[src/rtl/fmap_column_reader.sv]
`default_nettype none
// ============================================================================
// Module   : fmap_column_reader
// Purpose  : Streams a stored feature map out of its result BRAM as 3-row
//            vertical columns for a downstream 3x3 systolic convolution.
//            After the producer reports done, every 3-row band is walked
//            top to bottom, left to right, under ready/valid backpressure.
// Revision : 1.0 - initial release
// ----------------------------------------------------------------------------
// Ports
//   clk, rst            clock, synchronous active-high reset
//   start               request a full read pass (ignored while busy)
//   src_done            producer has finished writing the map
//   rd_addr0/1/2        BRAM read addresses for band rows r, r+1, r+2
//   rd_data0/1/2        BRAM read data, one cycle after the address
//   col_out             column: low lane = row r, middle = r+1, top = r+2
//   col_valid/col_ready column handshake
//   row_end             column is the last one of a band
//   last                column is the final column of the pass
//   busy                pass in progress (WAIT, RUN or DRAIN)
//   done                pass complete, held until the next accepted start
// Build option
//   FMAP_READER_SAT_EN  defined   : lanes saturate to 2^OUT_WIDTH-1
//                       undefined : lanes are the low OUT_WIDTH bits
// ============================================================================
module fmap_column_reader #(
   parameter int DATA_WIDTH = 22,
   parameter int OUT_WIDTH  = 8,
   parameter int IMG_W      = 222,
   parameter int IMG_H      = 222,
   parameter int ADDR_WIDTH = 18
) (
   input  logic                   clk,
   input  logic                   rst,
   input  logic                   start,
   input  logic                   src_done,
   output logic [ADDR_WIDTH-1:0]  rd_addr0,
   output logic [ADDR_WIDTH-1:0]  rd_addr1,
   output logic [ADDR_WIDTH-1:0]  rd_addr2,
   input  logic [DATA_WIDTH-1:0]  rd_data0,
   input  logic [DATA_WIDTH-1:0]  rd_data1,
   input  logic [DATA_WIDTH-1:0]  rd_data2,
   output logic [3*OUT_WIDTH-1:0] col_out,
   output logic                   col_valid,
   input  logic                   col_ready,
   output logic                   row_end,
   output logic                   last,
   output logic                   busy,
   output logic                   done
);

   // -------------------------------------------------------------------------
   // Constants
   // -------------------------------------------------------------------------
   localparam logic [2:0] c_IDLE  = 3'd0;
   localparam logic [2:0] c_WAIT  = 3'd1;
   localparam logic [2:0] c_RUN   = 3'd2;
   localparam logic [2:0] c_DRAIN = 3'd3;
   localparam logic [2:0] c_DONE  = 3'd4;

   localparam int c_CW = (IMG_W > 1) ? $clog2(IMG_W) : 1;
   localparam int c_RW = (IMG_H > 3) ? $clog2(IMG_H - 2) : 1;
   localparam int c_EW = 3 * OUT_WIDTH + 2;   // lanes + row_end + last

   localparam logic [c_CW-1:0] c_C_LAST = c_CW'(IMG_W - 1);
   localparam logic [c_RW-1:0] c_R_LAST = c_RW'(IMG_H - 3);

`ifdef FMAP_READER_SAT_EN
   localparam logic [DATA_WIDTH-1:0] c_LANE_MAX = DATA_WIDTH'((1 << OUT_WIDTH) - 1);
`endif

   // -------------------------------------------------------------------------
   // Declarations
   // -------------------------------------------------------------------------
   logic [2:0]            state_q, state_d;
   logic [c_CW-1:0]       c_q;
   logic [c_RW-1:0]       r_q;
   logic [ADDR_WIDTH-1:0] addr0_q, addr1_q, addr2_q;

   logic                  inflight_q;
   logic                  infl_row_end_q;
   logic                  infl_last_q;

   logic [c_EW-1:0]       fifo_q [2];
   logic                  wr_ptr_q, rd_ptr_q;
   logic [1:0]            count_q, count_d;

   logic                  w_run;
   logic                  w_load;
   logic                  w_pop;
   logic                  w_push;
   logic [2:0]            w_occ;
   logic                  w_issue;
   logic                  w_row_end;
   logic                  w_final;
   logic [3*OUT_WIDTH-1:0] w_lanes;
   logic [c_EW-1:0]       w_entry;

   // -------------------------------------------------------------------------
   // Lane conversion, applied as the returning word is written to the FIFO
   // -------------------------------------------------------------------------
   function automatic logic [OUT_WIDTH-1:0] f_lane(input logic [DATA_WIDTH-1:0] word);
`ifdef FMAP_READER_SAT_EN
      if (word > c_LANE_MAX) begin
         return {OUT_WIDTH{1'b1}};
      end
      return word[OUT_WIDTH-1:0];
`else
      return word[OUT_WIDTH-1:0];
`endif
   endfunction

   assign w_lanes = {f_lane(rd_data2), f_lane(rd_data1), f_lane(rd_data0)};
   assign w_entry = {infl_last_q, infl_row_end_q, w_lanes};

   // -------------------------------------------------------------------------
   // FSM: state register
   // -------------------------------------------------------------------------
   always_ff @(posedge clk) begin
      if (rst) begin
         state_q <= c_IDLE;
      end else begin
         state_q <= state_d;
      end
   end

   // -------------------------------------------------------------------------
   // FSM: next state
   // -------------------------------------------------------------------------
   always_comb begin
      state_d = state_q;
      case (state_q)
         c_IDLE, c_DONE: begin
            if (start) state_d = c_WAIT;
         end
         c_WAIT: begin
            if (src_done) state_d = c_RUN;
         end
         c_RUN: begin
            if (w_issue && w_final) state_d = c_DRAIN;
         end
         c_DRAIN: begin
            // Look at the post-cycle occupancy so that done rises the cycle
            // right after the final column is accepted. Any read still in
            // flight is a push this cycle and keeps count_d non-zero.
            if (count_d == 2'd0) state_d = c_DONE;
         end
         default: state_d = c_IDLE;
      endcase
   end

   // -------------------------------------------------------------------------
   // FSM: outputs
   // -------------------------------------------------------------------------
   always_comb begin
      busy  = 1'b0;
      done  = 1'b0;
      w_run = 1'b0;
      case (state_q)
         c_WAIT, c_DRAIN: busy = 1'b1;
         c_RUN: begin
            busy  = 1'b1;
            w_run = 1'b1;
         end
         c_DONE:  done = 1'b1;
         default: ;
      endcase
   end

   assign w_load = (state_q == c_WAIT) && src_done;

   // -------------------------------------------------------------------------
   // Read issue: a new read is allowed only if the FIFO can absorb it once
   // the outstanding read and this cycle's pop are accounted for.
   // -------------------------------------------------------------------------
   assign w_pop     = col_valid & col_ready;
   assign w_push    = inflight_q;
   assign w_occ     = {1'b0, count_q} + {2'b00, inflight_q} - {2'b00, w_pop};
   assign w_issue   = w_run && (w_occ < 3'd2);
   assign w_row_end = (c_q == c_C_LAST);
   assign w_final   = w_row_end && (r_q == c_R_LAST);

   // -------------------------------------------------------------------------
   // Band/column counters and read addresses.
   // The map is row-major, so base + c is contiguous across a band wrap
   // (base + IMG_W-1 is followed by (base + IMG_W) + 0): every address
   // simply steps by one per issued read, with no multiply.
   // The final read does not step, so the ports keep the last address.
   // -------------------------------------------------------------------------
   always_ff @(posedge clk) begin
      if (rst) begin
         c_q     <= '0;
         r_q     <= '0;
         addr0_q <= '0;
         addr1_q <= '0;
         addr2_q <= '0;
      end else if (w_load) begin
         c_q     <= '0;
         r_q     <= '0;
         addr0_q <= '0;
         addr1_q <= ADDR_WIDTH'(IMG_W);
         addr2_q <= ADDR_WIDTH'(2 * IMG_W);
      end else if (w_issue && !w_final) begin
         if (w_row_end) begin
            c_q <= '0;
            r_q <= r_q + 1'b1;
         end else begin
            c_q <= c_q + 1'b1;
         end
         addr0_q <= addr0_q + 1'b1;
         addr1_q <= addr1_q + 1'b1;
         addr2_q <= addr2_q + 1'b1;
      end
   end

   assign rd_addr0 = addr0_q;
   assign rd_addr1 = addr1_q;
   assign rd_addr2 = addr2_q;

   // -------------------------------------------------------------------------
   // In-flight tracking: flags travel alongside the read so they can be
   // attached to the column when its data returns.
   // -------------------------------------------------------------------------
   always_ff @(posedge clk) begin
      if (rst) begin
         inflight_q     <= 1'b0;
         infl_row_end_q <= 1'b0;
         infl_last_q    <= 1'b0;
      end else begin
         inflight_q     <= w_issue;
         infl_row_end_q <= w_issue && w_row_end;
         infl_last_q    <= w_issue && w_final;
      end
   end

   // -------------------------------------------------------------------------
   // Two-entry column FIFO. The head entry drives the outputs directly, so
   // a stalled column is held stable until it is accepted.
   // -------------------------------------------------------------------------
   assign count_d = count_q + {1'b0, w_push} - {1'b0, w_pop};

   always_ff @(posedge clk) begin
      if (rst) begin
         fifo_q[0] <= '0;
         fifo_q[1] <= '0;
         wr_ptr_q  <= 1'b0;
         rd_ptr_q  <= 1'b0;
         count_q   <= 2'd0;
      end else begin
         if (w_push) begin
            fifo_q[wr_ptr_q] <= w_entry;
            wr_ptr_q         <= ~wr_ptr_q;
         end
         if (w_pop) begin
            rd_ptr_q <= ~rd_ptr_q;
         end
         count_q <= count_d;
      end
   end

   assign {last, row_end, col_out} = fifo_q[rd_ptr_q];
   assign col_valid                = (count_q != 2'd0);

endmodule
`default_nettype wire

[config.mk]
export PLATFORM = ihp-sg13g2
export DESIGN_NAME = fmap_column_reader
export DESIGN_NICKNAME = d
export VERILOG_FILES = /design/src/rtl/fmap_column_reader.sv
export SDC_FILE = /design/constraint.sdc
export NUM_CORES = 1
export LEC_CHECK = 0
export BUFFER_PORTS_ARGS = -buffer_cell sg13g2_buf_2
export CAP_MARGIN = 10
export CORE_UTILIZATION = 56
export DETAILED_ROUTE_END_ITERATION = 16
export GPL_TIMING_DRIVEN = 0
export PLACE_DENSITY = 0.93
export SLEW_MARGIN = 20
export SYNTH_ARGS = -nofsm -noshare
export SYNTH_HDL_FRONTEND = slang
export SYNTH_SLANG_ARGS = --single-unit
[constraint.sdc]
create_clock -name clk -period 1.4 [get_ports clk]
set_input_delay 0.35 -clock clk [delete_from_list [all_inputs] [get_ports clk]]
set_output_delay 0.35 -clock clk [all_outputs]
set_load 0.005 [all_outputs]
==> flow_summary.json, run 1 <==
{
  "status": "complete, but fails checks",
  "violations": "max-fanout violations, negative setup slack",
  "vias_per_cell": 7.25,
  "wl_per_cell_um": 37.9,
  "relSlewSlack_pct": 86.9,
  "placed_cells": 1053,
  "dpl_cell_area_mm2": 0.0151,
  "hold_viol_final": 0,
  "coreArea_mm2": 0.0223,
  "crit_fanout": 8,
  "clock_skew_ps": 11.0,
  "overflow": 0,
  "path_delay_family": "buffers and inverters",
  "wl_metal4_um": 7330,
  "clk_pin_slew_worst_paths_ps": 30,
  "period_minus_slack_ps": 1810,
  "drc_errors": 0,
  "setup_ws_ps": -410,
  "place_hpwl_um": 21100,
  "finalPower_mw": 11.0,
  "crit_path_end_kind": "register",
  "vias": 8299,
  "taps": 0,
  "diodes": 0,
  "arrival_ps": 2020,
  "synth_compound_gate_area_share_pct": 9.95,
  "rows": 39,
  "yosys.area.top_type_share_pct": 50.6,
  "grt_usage_pct": 14.3,
  "die_h_um": 187,
  "cts_buffer_depth": 3,
  "required_ps": 1610,
  "final_common_cell": "tiehi",
  "path_buf_inv": 5,
  "wl_um": 43400,
  "cts_buffers": 49,
  "dieArea_mm2": 0.0348,
  "layout_common_cells": "133 x tiehi, 128 x buf_2, 123 x dfrbpq_1",
  "htree_levels": 5,
  "start_util_pct": 57.7,
  "drtAntennaViolNets": 0,
  "synth-seq-cells": 133,
  "antenna_found_initial": 0,
  "crit_chain": "nor2_1 -> and4_1 -> a221oi_1 -> buf_4 -> buf_8 -> buf_16 -> buf_16 -> buf_1 -> a221oi_1 -> nor3_1",
  "cts_sinks": 133,
  "drive_above_1_share_pct": 24.0,
  "fmax_mhz": 553,
  "synth_area_leaders": "dfrbpq_1 51%, mux2_1 7.8%, nand2_1 4.1%, nor2_1 3.7%, and2_1 3.2%",
  "synth-xor-area-share_pct": 1.24,
  "grt_pass1_vias": 7144,
  "worst_pin_slew_ps": 328,
  "final_area_mm2": 0.0181,
  "die_width_um": 187,
  "root_buffer": "buf_8",
  "ys_seq_area_share_pct": 50.6,
  "setup_viol": 77,
  "drv_fanout": 1,
  "cts_tree": "built",
  "postLayoutCoreUtil_pct": 81.1,
  "layoutNonFillerInstCount": 1144,
  "port_buffers": 111,
  "peakVddDrop_v": 0.0161,
  "areaGrowthSynthToFinish_pct": 40.5,
  "synthMuxAreaShare_pct": 7.76,
  "route.metal3.wl_um": 15600,
  "ioPinCount": 154,
  "rsz0062_at_grt": "yes",
  "worstSetupPathType": "reg -> reg",
  "max_stage_delay_ps": 320,
  "metal2Wirelength_um": 20100,
  "syn_inst": 767,
  "crit_path_start_kind": "register",
  "synth-simple-area-share_pct": 23.5,
  "avgSynthCellArea_um2": 16.8,
  "finalCritPeriodShare_pct": 129,
  "min_path_type": "in -> reg",
  "fin_hold_ws_ps": 159,
  "drt_iter0_markers": 1230,
  "netlist_area_mm2": 0.0129,
  "grt_pass1_wl_um": 54900,
  "slowest_stage": "a221oi_1",
  "synth_top_cell_by_area": "dfrbpq_1",
  "drv_cap": 0,
  "nNetsFinal": 1212,
  "ys_types": 33,
  "clk_latency_ps": 370,
  "fillers": 680,
  "leakage_nw": 457,
  "p_per_area_mw_per_mm2": 611,
  "synth_warnings": 1,
  "routed.top_layer": "Metal5",
  "synth_comb_area_leader": "simple AND/OR/NAND/NOR gates",
  "gp_congestion": 0.499,
  "drt_pass1_iterations": 5,
  "grt_max_degree": 17,
  "hold_buffers": 0,
  "slew_violations": 0
}
==> synth_stat cells, drive strengths merged <==
cell type,n
and4,20
a21oi,29
xor2,4
nor2,66
and2,45
a21o,18
and3,17
nand4,21
or2,6
a22oi,27
mux2,55
xnor2,7
or3,2
nor4,10
buf,63
nor3,12
nand3,41
nor2b,4
a221oi,11
nand2b,11
dfrbpq,133
or4,3
o21ai,37
tiehi,1
nand2,72
inv,52
==> state kept, by name, summed over array words and instances (netlist names), named ones only <==
register / cells
infl_row_end_q: 1
rd_addr0: 18
inflight_q: 1
infl_last_q: 1
count_q: 2
rd_addr2: 18
wr_ptr_q: 1
c_q: 8
state_q: 3
r_q: 8
rd_ptr_q: 1
rd_addr1: 18
fifo_q: 52
==> layer usage <==
| metal | vias up | track usage, % |
|---|---|---|
| Metal5 | - | 0 |
| Metal4 | 50 | 2.41 |
| Metal3 | 907 | 18.1 |
| Metal2 | 3958 | 39.1 |
| Metal1 | 3384 | - |
==> per-stage QoR <==
step / TNS [ps] / setup slack [ps]
3_3_place_gp: -3110 / -97.2
5_1_grt: -24610 / -445
3_5_place_dp: -31020 / -531
6_report: -18380 / -410
4_1_cts: -1930 / -80.5
2_1_floorplan: 0 / 163
==> layout make-up <==
class | instances | area [um^2] | area share, %
tie cells | 133 | 965 | 5.34
flip-flops and latches | 133 | 6530 | 36.2
repair buffers | 197 | 2400 | 13.3
clock buffers | 49 | 1500 | 8.32
clock inverters | 5 | 27.2 | 0.151
inverters | 52 | 285 | 1.58
plain buffers | 57 | 787 | 4.36
multi-input cells | 518 | 5570 | 30.8
==> timing repair <==
item | in CTS | in global routing
pin swaps | 34 | 17
endpoints found under the setup margin | 93 | 131
setup buffers | 20 | 24
resized for setup | 108 | 45
cloned | 0 | 0
==> where the power goes <==
group | switching [mW] | internal (mW)
registers | 0.0289 | 5.20
clock network | 1.63 | 3.40
logic | 0.435 | 0.342
==> logic make-up after synthesis <==
family	count (synthesis)
simple gates	330
mux	55
buf+inv	115
xor+xnor	11
flops	133
compound gates	122
other cells	1
==> final timing paths <==
check / endpoint / slack (ps) / startpoint / depth (start not counted)
worst max-delay path: rd_addr2[7] / -410 / r_q[5] / 10
worst min register to register: fifo_q[1][10] / 300 / fifo_q[1][10] / 2
worst min-delay path: fifo_q[1][9] / 160 / rd_data1[1] / 3
worst max register to register: rd_addr2[7] / -410 / r_q[5] / 10
==> worst reg2reg max path, stage delays in order, from the launching register on <==
cell	delay [ps]
dfrbpq_1	250
nor2_1	110
and4_1	150
a221oi_1	320
buf_4	230
buf_8	100
buf_16	70
buf_16	70
buf_1	70
a221oi_1	80
nor3_1	190
(Power assumes the default switching activity.)
==> inputs of run 2 (changes only) <==
Settings changed: PLACE_DENSITY 0.93 to 0.82.
==> flow_summary.json, run 2 (synthesized netlist as in run 1, its figures left out) <==
{
  "layout_common_cells": "134 x buf_2, 133 x tiehi, 121 x dfrbpq_1",
  "worst_r2r_startpoint": "r_q[5]",
  "drv_cap": 0,
  "metal2Wirelength_um": 15900,
  "cts_buffers": 49,
  "grt_max_degree": 17,
  "coreArea_mm2": 0.0223,
  "arrival_ps": 1610,
  "vias_per_cell": 5.94,
  "grt_pass1_wl_um": 44600,
  "cts_sinks": 133,
  "wl_per_cell_um": 26.6,
  "cts_tree": "built",
  "status": "complete, but fails checks",
  "crit_path_start_kind": "register",
  "gp_congestion": 0.500,
  "wl_um": 30400,
  "min_from": "rd_data2[1]",
  "path_buf_inv": 3,
  "finalPower_mw": 10.7,
  "path_delay_family": "buffers and inverters",
  "top_register": "fifo_q",
  "drv_fanout": 1,
  "die_h_um": 187,
  "worst_pin_slew_ps": 273,
  "period_minus_slack_ps": 1400,
  "largest_reg_flops": 52,
  "drive_above_1_share_pct": 22.8,
  "root_buffer": "buf_8",
  "drt_pass1_iterations": 6,
  "slowest_stage": "dfrbpq_1",
  "placed_cells": 1053,
  "drtAntennaViolNets": 0,
  "wl_metal4_um": 1780,
  "required_ps": 1610,
  "start_util_pct": 57.7,
  "clk_pin_slew_worst_paths_ps": 30,
  "drc_errors": 0,
  "place_hpwl_um": 20600,
  "relSlewSlack_pct": 89.1,
  "port_buffers": 111,
  "fillers": 815,
  "clk_latency_ps": 370,
  "fmax_mhz": 714,
  "max_stage_delay_ps": 220,
  "violations": "max-fanout violations, negative setup slack",
  "rows": 39,
  "fin_setup_tns_ps": -0.540,
  "peakVddDrop_v": 0.0139,
  "crit_path_end_kind": "register",
  "fin_hold_ws_ps": 145,
  "layoutNonFillerInstCount": 1142,
  "grt_pass1_vias": 6641,
  "leakage_nw": 450,
  "overflow": 0,
  "taps": 0,
  "post-place-ws_ps": -550,
  "vias": 6783,
  "cts_buffer_depth": 3,
  "finalCritPeriodShare_pct": 100,
  "critPathLaunch": "r_q[5]",
  "final_common_cell": "buf_2",
  "hold_viol_final": 0,
  "slew_violations": 0,
  "setup_viol": 1,
  "die_width_um": 187,
  "areaGrowthSynthToFinish_pct": 37.3,
  "rsz0062_at_grt": "yes",
  "dieArea_mm2": 0.0348,
  "htree_levels": 5,
  "min_path_type": "in -> reg",
  "crit_fanout": 8,
  "final_area_mm2": 0.0177,
  "diodes": 0,
  "crit_chain": "nor2_1 -> and4_1 -> a221oi_1 -> buf_4 -> buf_2 -> buf_8 -> a21oi_1 -> nor4_2",
  "worstSetupPathType": "reg -> reg",
  "postLayoutCoreUtil_pct": 79.3,
  "p_per_area_mw_per_mm2": 604,
  "nNetsFinal": 1210,
  "hold_buffers": 0,
  "antenna_found_initial": 0,
  "dpl_cell_area_mm2": 0.0151,
  "setup_ws_ps": -0.540,
  "ioPinCount": 154,
  "clock_skew_ps": 9.56,
  "drt_iter0_markers": 488,
  "grt_usage_pct": 11.1,
  "route.metal3.wl_um": 12600
}
run 2: changes by cell type in the layout (fill, tap and decap cells not counted), moves of 3 or more:
cell,delta
a21oi_2,-3
a21oi_1,+3
buf_8,-8
buf_16,-6
buf_2,+6
buf_1,+8
run 2: final cells by class:
cell class,instances,area (um^2),area share [%]
clock buffer,49,1500,8.51
clock inverter,5,27.2,0.154
multi-input combinational,518,5540,31.4
sequential,133,6540,37.0
timing repair buffer,194,2110,11.9
tie,133,965,5.46
inverter,52,283,1.60
buffer,58,704,3.98
run 2: worst reg2reg max path: stages (launching register included):
cell and delay [ps]:
dfrbpq_1 220, nor2_1 70, and4_1 110, a221oi_1 180, buf_4 170, buf_2 110
buf_8 90, a21oi_1 110, nor4_2 180
run 2: repair_timing:
| item | in CTS | in global routing |
|---|---|---|
| gates resized for setup | 79 | 40 |
| endpoints found under the setup margin | 94 | 86 |
| gates cloned | 0 | 0 |
| setup buffers | 19 | 21 |
| pin swaps | 16 | 23 |
run 2: where the power goes:
| part | internal, mW | switching (mW) |
|---|---|---|
| combinational | 0.278 | 0.349 |
| sequential | 5.21 | 0.0221 |
| clock | 3.39 | 1.42 |
run 2: path summary, 6_finish.rpt:
kind | to | slack (ps) | cells after the start
max reg2reg | rd_addr1[6] | -0.5 | 8
max | rd_addr1[6] | -0.5 | 8
min reg2reg | fifo_q[1][25] | 280 | 2
min | fifo_q[1][17] | 140 | 3
run 2: layer usage:
layer	share of wire, %	global-route usage (%)
Metal4	5.9	0.425
Metal2	52	28.1
Metal3	42	17.0
Metal5	0.16	0
==> inputs of run 3 (changes only) <==
Settings changed: ABC_AREA set to 1, CORE_UTILIZATION 56 to 55, PLACE_DENSITY 0.82 to 0.83.
==> flow_summary.json, run 3 <==
{
  "status": "complete, but fails checks",
  "violations": "max-fanout violations, negative setup slack",
  "hold_buffers": 0,
  "p_per_area_mw_per_mm2": 719,
  "drive_above_1_share_pct": 32.6,
  "top_register": "fifo_q",
  "syn_inst": 736,
  "ys_seq_area_share_pct": 56.8,
  "yosys.area.top_type_share_pct": 56.8,
  "cts_sinks": 133,
  "regArea_mm2": 0.00655,
  "required_ps": 1650,
  "start_util_pct": 56.9,
  "drv_cap": 0,
  "root_buffer": "buf_8",
  "max_stage_delay_ps": 200,
  "synth_most_common_cell": "nand2_1",
  "netlist_area_mm2": 0.0115,
  "ys_types": 29,
  "layout_common_cells": "134 x buf_2, 133 x tiehi, 113 x dfrbpq_1",
  "clk_latency_ps": 370,
  "final_common_cell": "buf_2",
  "min_from": "rd_data0[3]",
  "fillers": 656,
  "avgSynthCellArea_um2": 15.6,
  "fin_setup_tns_ps": -3110,
  "arrival_ps": 1870,
  "r2r-end": "c_q[7]",
  "worstHoldPathCells": 3,
  "synth_ff_type": "dfrbpq_1",
  "slew_violations": 0,
  "vias": 6480,
  "multi_input_area_mm2": 0.00465,
  "worstRegToRegCells": 15,
  "overflow": 0,
  "leakage_nw": 369,
  "htree_levels": 5,
  "path_delay_family": "simple AND/OR/NAND/NOR gates",
  "drt_iter0_markers": 438,
  "rsz0062_at_grt": "yes",
  "areaGrowthSynthToFinish_pct": 46.1,
  "drv_fanout": 1,
  "synth_warnings": 1,
  "die_h_um": 179,
  "wl_per_cell_um": 26.0,
  "drtAntennaViolNets": 0,
  "rows": 37,
  "cts_buffer_depth": 3,
  "finalCritPeriodShare_pct": 116,
  "worst_pin_slew_ps": 252,
  "fmax_mhz": 614,
  "worst_r2r_startpoint": "count_q[0]",
  "yosys-top-cells-count": "137 x nand2_1, 133 x dfrbpq_1, 95 x inv_1, 85 x o21ai_1, 68 x nor2_1",
  "grt_usage_pct": 10.8,
  "die_width_um": 179,
  "drc_errors": 0,
  "drt_pass1_iterations": 4,
  "cts_buffers": 49,
  "antenna_found_initial": 0,
  "largest_reg_flops": 52,
  "min_path_type": "in -> reg",
  "synth-seq-cells": 133,
  "whs_endpoint": "fifo_q[0][3]",
  "diodes": 0,
  "dieArea_mm2": 0.0322,
  "port_buffers": 110,
  "peakVddDrop_v": 0.00948,
  "vias_per_cell": 5.66,
  "crit_chain": "inv_4 -> nand3_1 -> nand2_2 -> nand2_2 -> nand3_1 -> buf_4 -> nor2_2 -> buf_8 -> nand3_1 -> nor2b_2 -> nor2b_2 -> nand2_2 -> nor2_2 -> xnor2_1 -> nor2_1",
  "r2r_slack_ps": -230,
  "grt_max_degree": 17,
  "final_area_mm2": 0.0168,
  "synth_top_cell_by_area": "dfrbpq_1",
  "synth_area_leaders": "dfrbpq_1 57%, nand2_1 8.7%, o21ai_1 6.7%, inv_1 4.5%, nor3_1 4.5%",
  "wl_um": 29700,
  "crit_path_start_kind": "register",
  "taps": 0,
  "setup_ws_ps": -227,
  "dpl_cell_area_mm2": 0.0136,
  "slowest_stage": "dfrbpq_2",
  "crit_path_end_kind": "register",
  "worstSetupPathType": "reg -> reg",
  "cts_tree": "built",
  "relSlewSlack_pct": 89.9,
  "path_buf_inv": 3,
  "hold_viol_final": 0,
  "critPathLaunch": "count_q[0]",
  "gp_congestion": 0.505,
  "place_hpwl_um": 17000,
  "crit_fanout": 8,
  "period_minus_slack_ps": 1630,
  "ioPinCount": 154,
  "setup_viol": 37,
  "coreArea_mm2": 0.0201,
  "grt_pass1_wl_um": 39700,
  "clk_pin_slew_worst_paths_ps": 30,
  "grt_pass1_vias": 5972,
  "nNetsFinal": 1213,
  "fin_hold_ws_ps": 157,
  "clock_skew_ps": 5.97
}
-- run 3: how the worst max path moves through the flow --
| stage | endpoint | slack [ps] | depth (start not counted) |
|---|---|---|---|
| floorplan | c_q[7] | -130 | 13 |
| global placement | rd_addr1[17] | -360 | 11 |
| detailed placement | r_q[6] | -660 | 15 |
| CTS | c_q[7] | -100 | 14 |
| global route | c_q[7] | -330 | 15 |
| finish | c_q[7] | -230 | 15 |
-- run 3: area by class of cell --
type / count / share of cell area (%)
Buffer: 27 / 1.71
Tie cell: 133 / 5.76
Clock inverter: 5 / 0.162
Timing Repair Buffer: 225 / 13.1
Sequential cell: 133 / 39.1
Multi-Input combinational cell: 474 / 27.8
Inverter: 99 / 3.47
Clock buffer: 49 / 8.98
-- run 3: logic make-up after synthesis --
| logic type | share of synthesized area [%] |
|---|---|
| flops | 56.8 |
| simple gates | 25.2 |
| buf+inv | 6.87 |
| xor+xnor | 2.03 |
| compound gates | 9.02 |
| other cells | 0.0633 |
-- run 3: power breakdown --
part / switching (mW) / total, mW / internal (mW)
registers: 0.156 / 5.70 / 5.54
logic: 0.882 / 1.49 / 0.606
clock network: 1.47 / 4.86 / 3.39
total: 2.51 / 12.0 / 9.54
-- run 3: worst register-to-register path, stage by stage, from the launching register on --
cell	delay [ps]
dfrbpq_2	200
inv_4	30
nand3_1	60
nand2_2	70
nand2_2	40
nand3_1	90
buf_4	110
nor2_2	90
buf_8	110
nand3_1	160
nor2b_2	110
nor2b_2	150
nand2_2	70
nor2_2	80
xnor2_1	100
nor2_1	40
-- run 3: layer usage --
metal | global-route usage (%) | vias to the layer above | wire [um]
Metal5 | 0 | - | 7
Metal4 | 0.603 | 4 | 2840
Metal3 | 15.9 | 385 | 11400
Metal2 | 28.2 | 2941 | 15500
Metal1 | - | 3150 | -
-- run 3: timing repair --
item                                    CTS  global route
pin swaps                                41            58
endpoints found under the setup margin   92           105
setup buffers                            67            67
resized for setup                        80           128
endpoints found under the hold margin     0             0
-- run 3: per-stage QoR --
step / setup WS [ps] / cells / power (mW) / util (%)
4_1_cts: -104 / 1110 / 11.7 / 79.0
3_5_place_dp: -665 / 1002 / 6.80 / 67.6
6_report: -227 / 1145 / 12.0 / 83.2
5_1_grt: -335 / 1145 / 12.4 / 83.2
2_1_floorplan: -132 / 868 / 6.31 / -
3_3_place_gp: -362 / 978 / 6.71 / 66.8
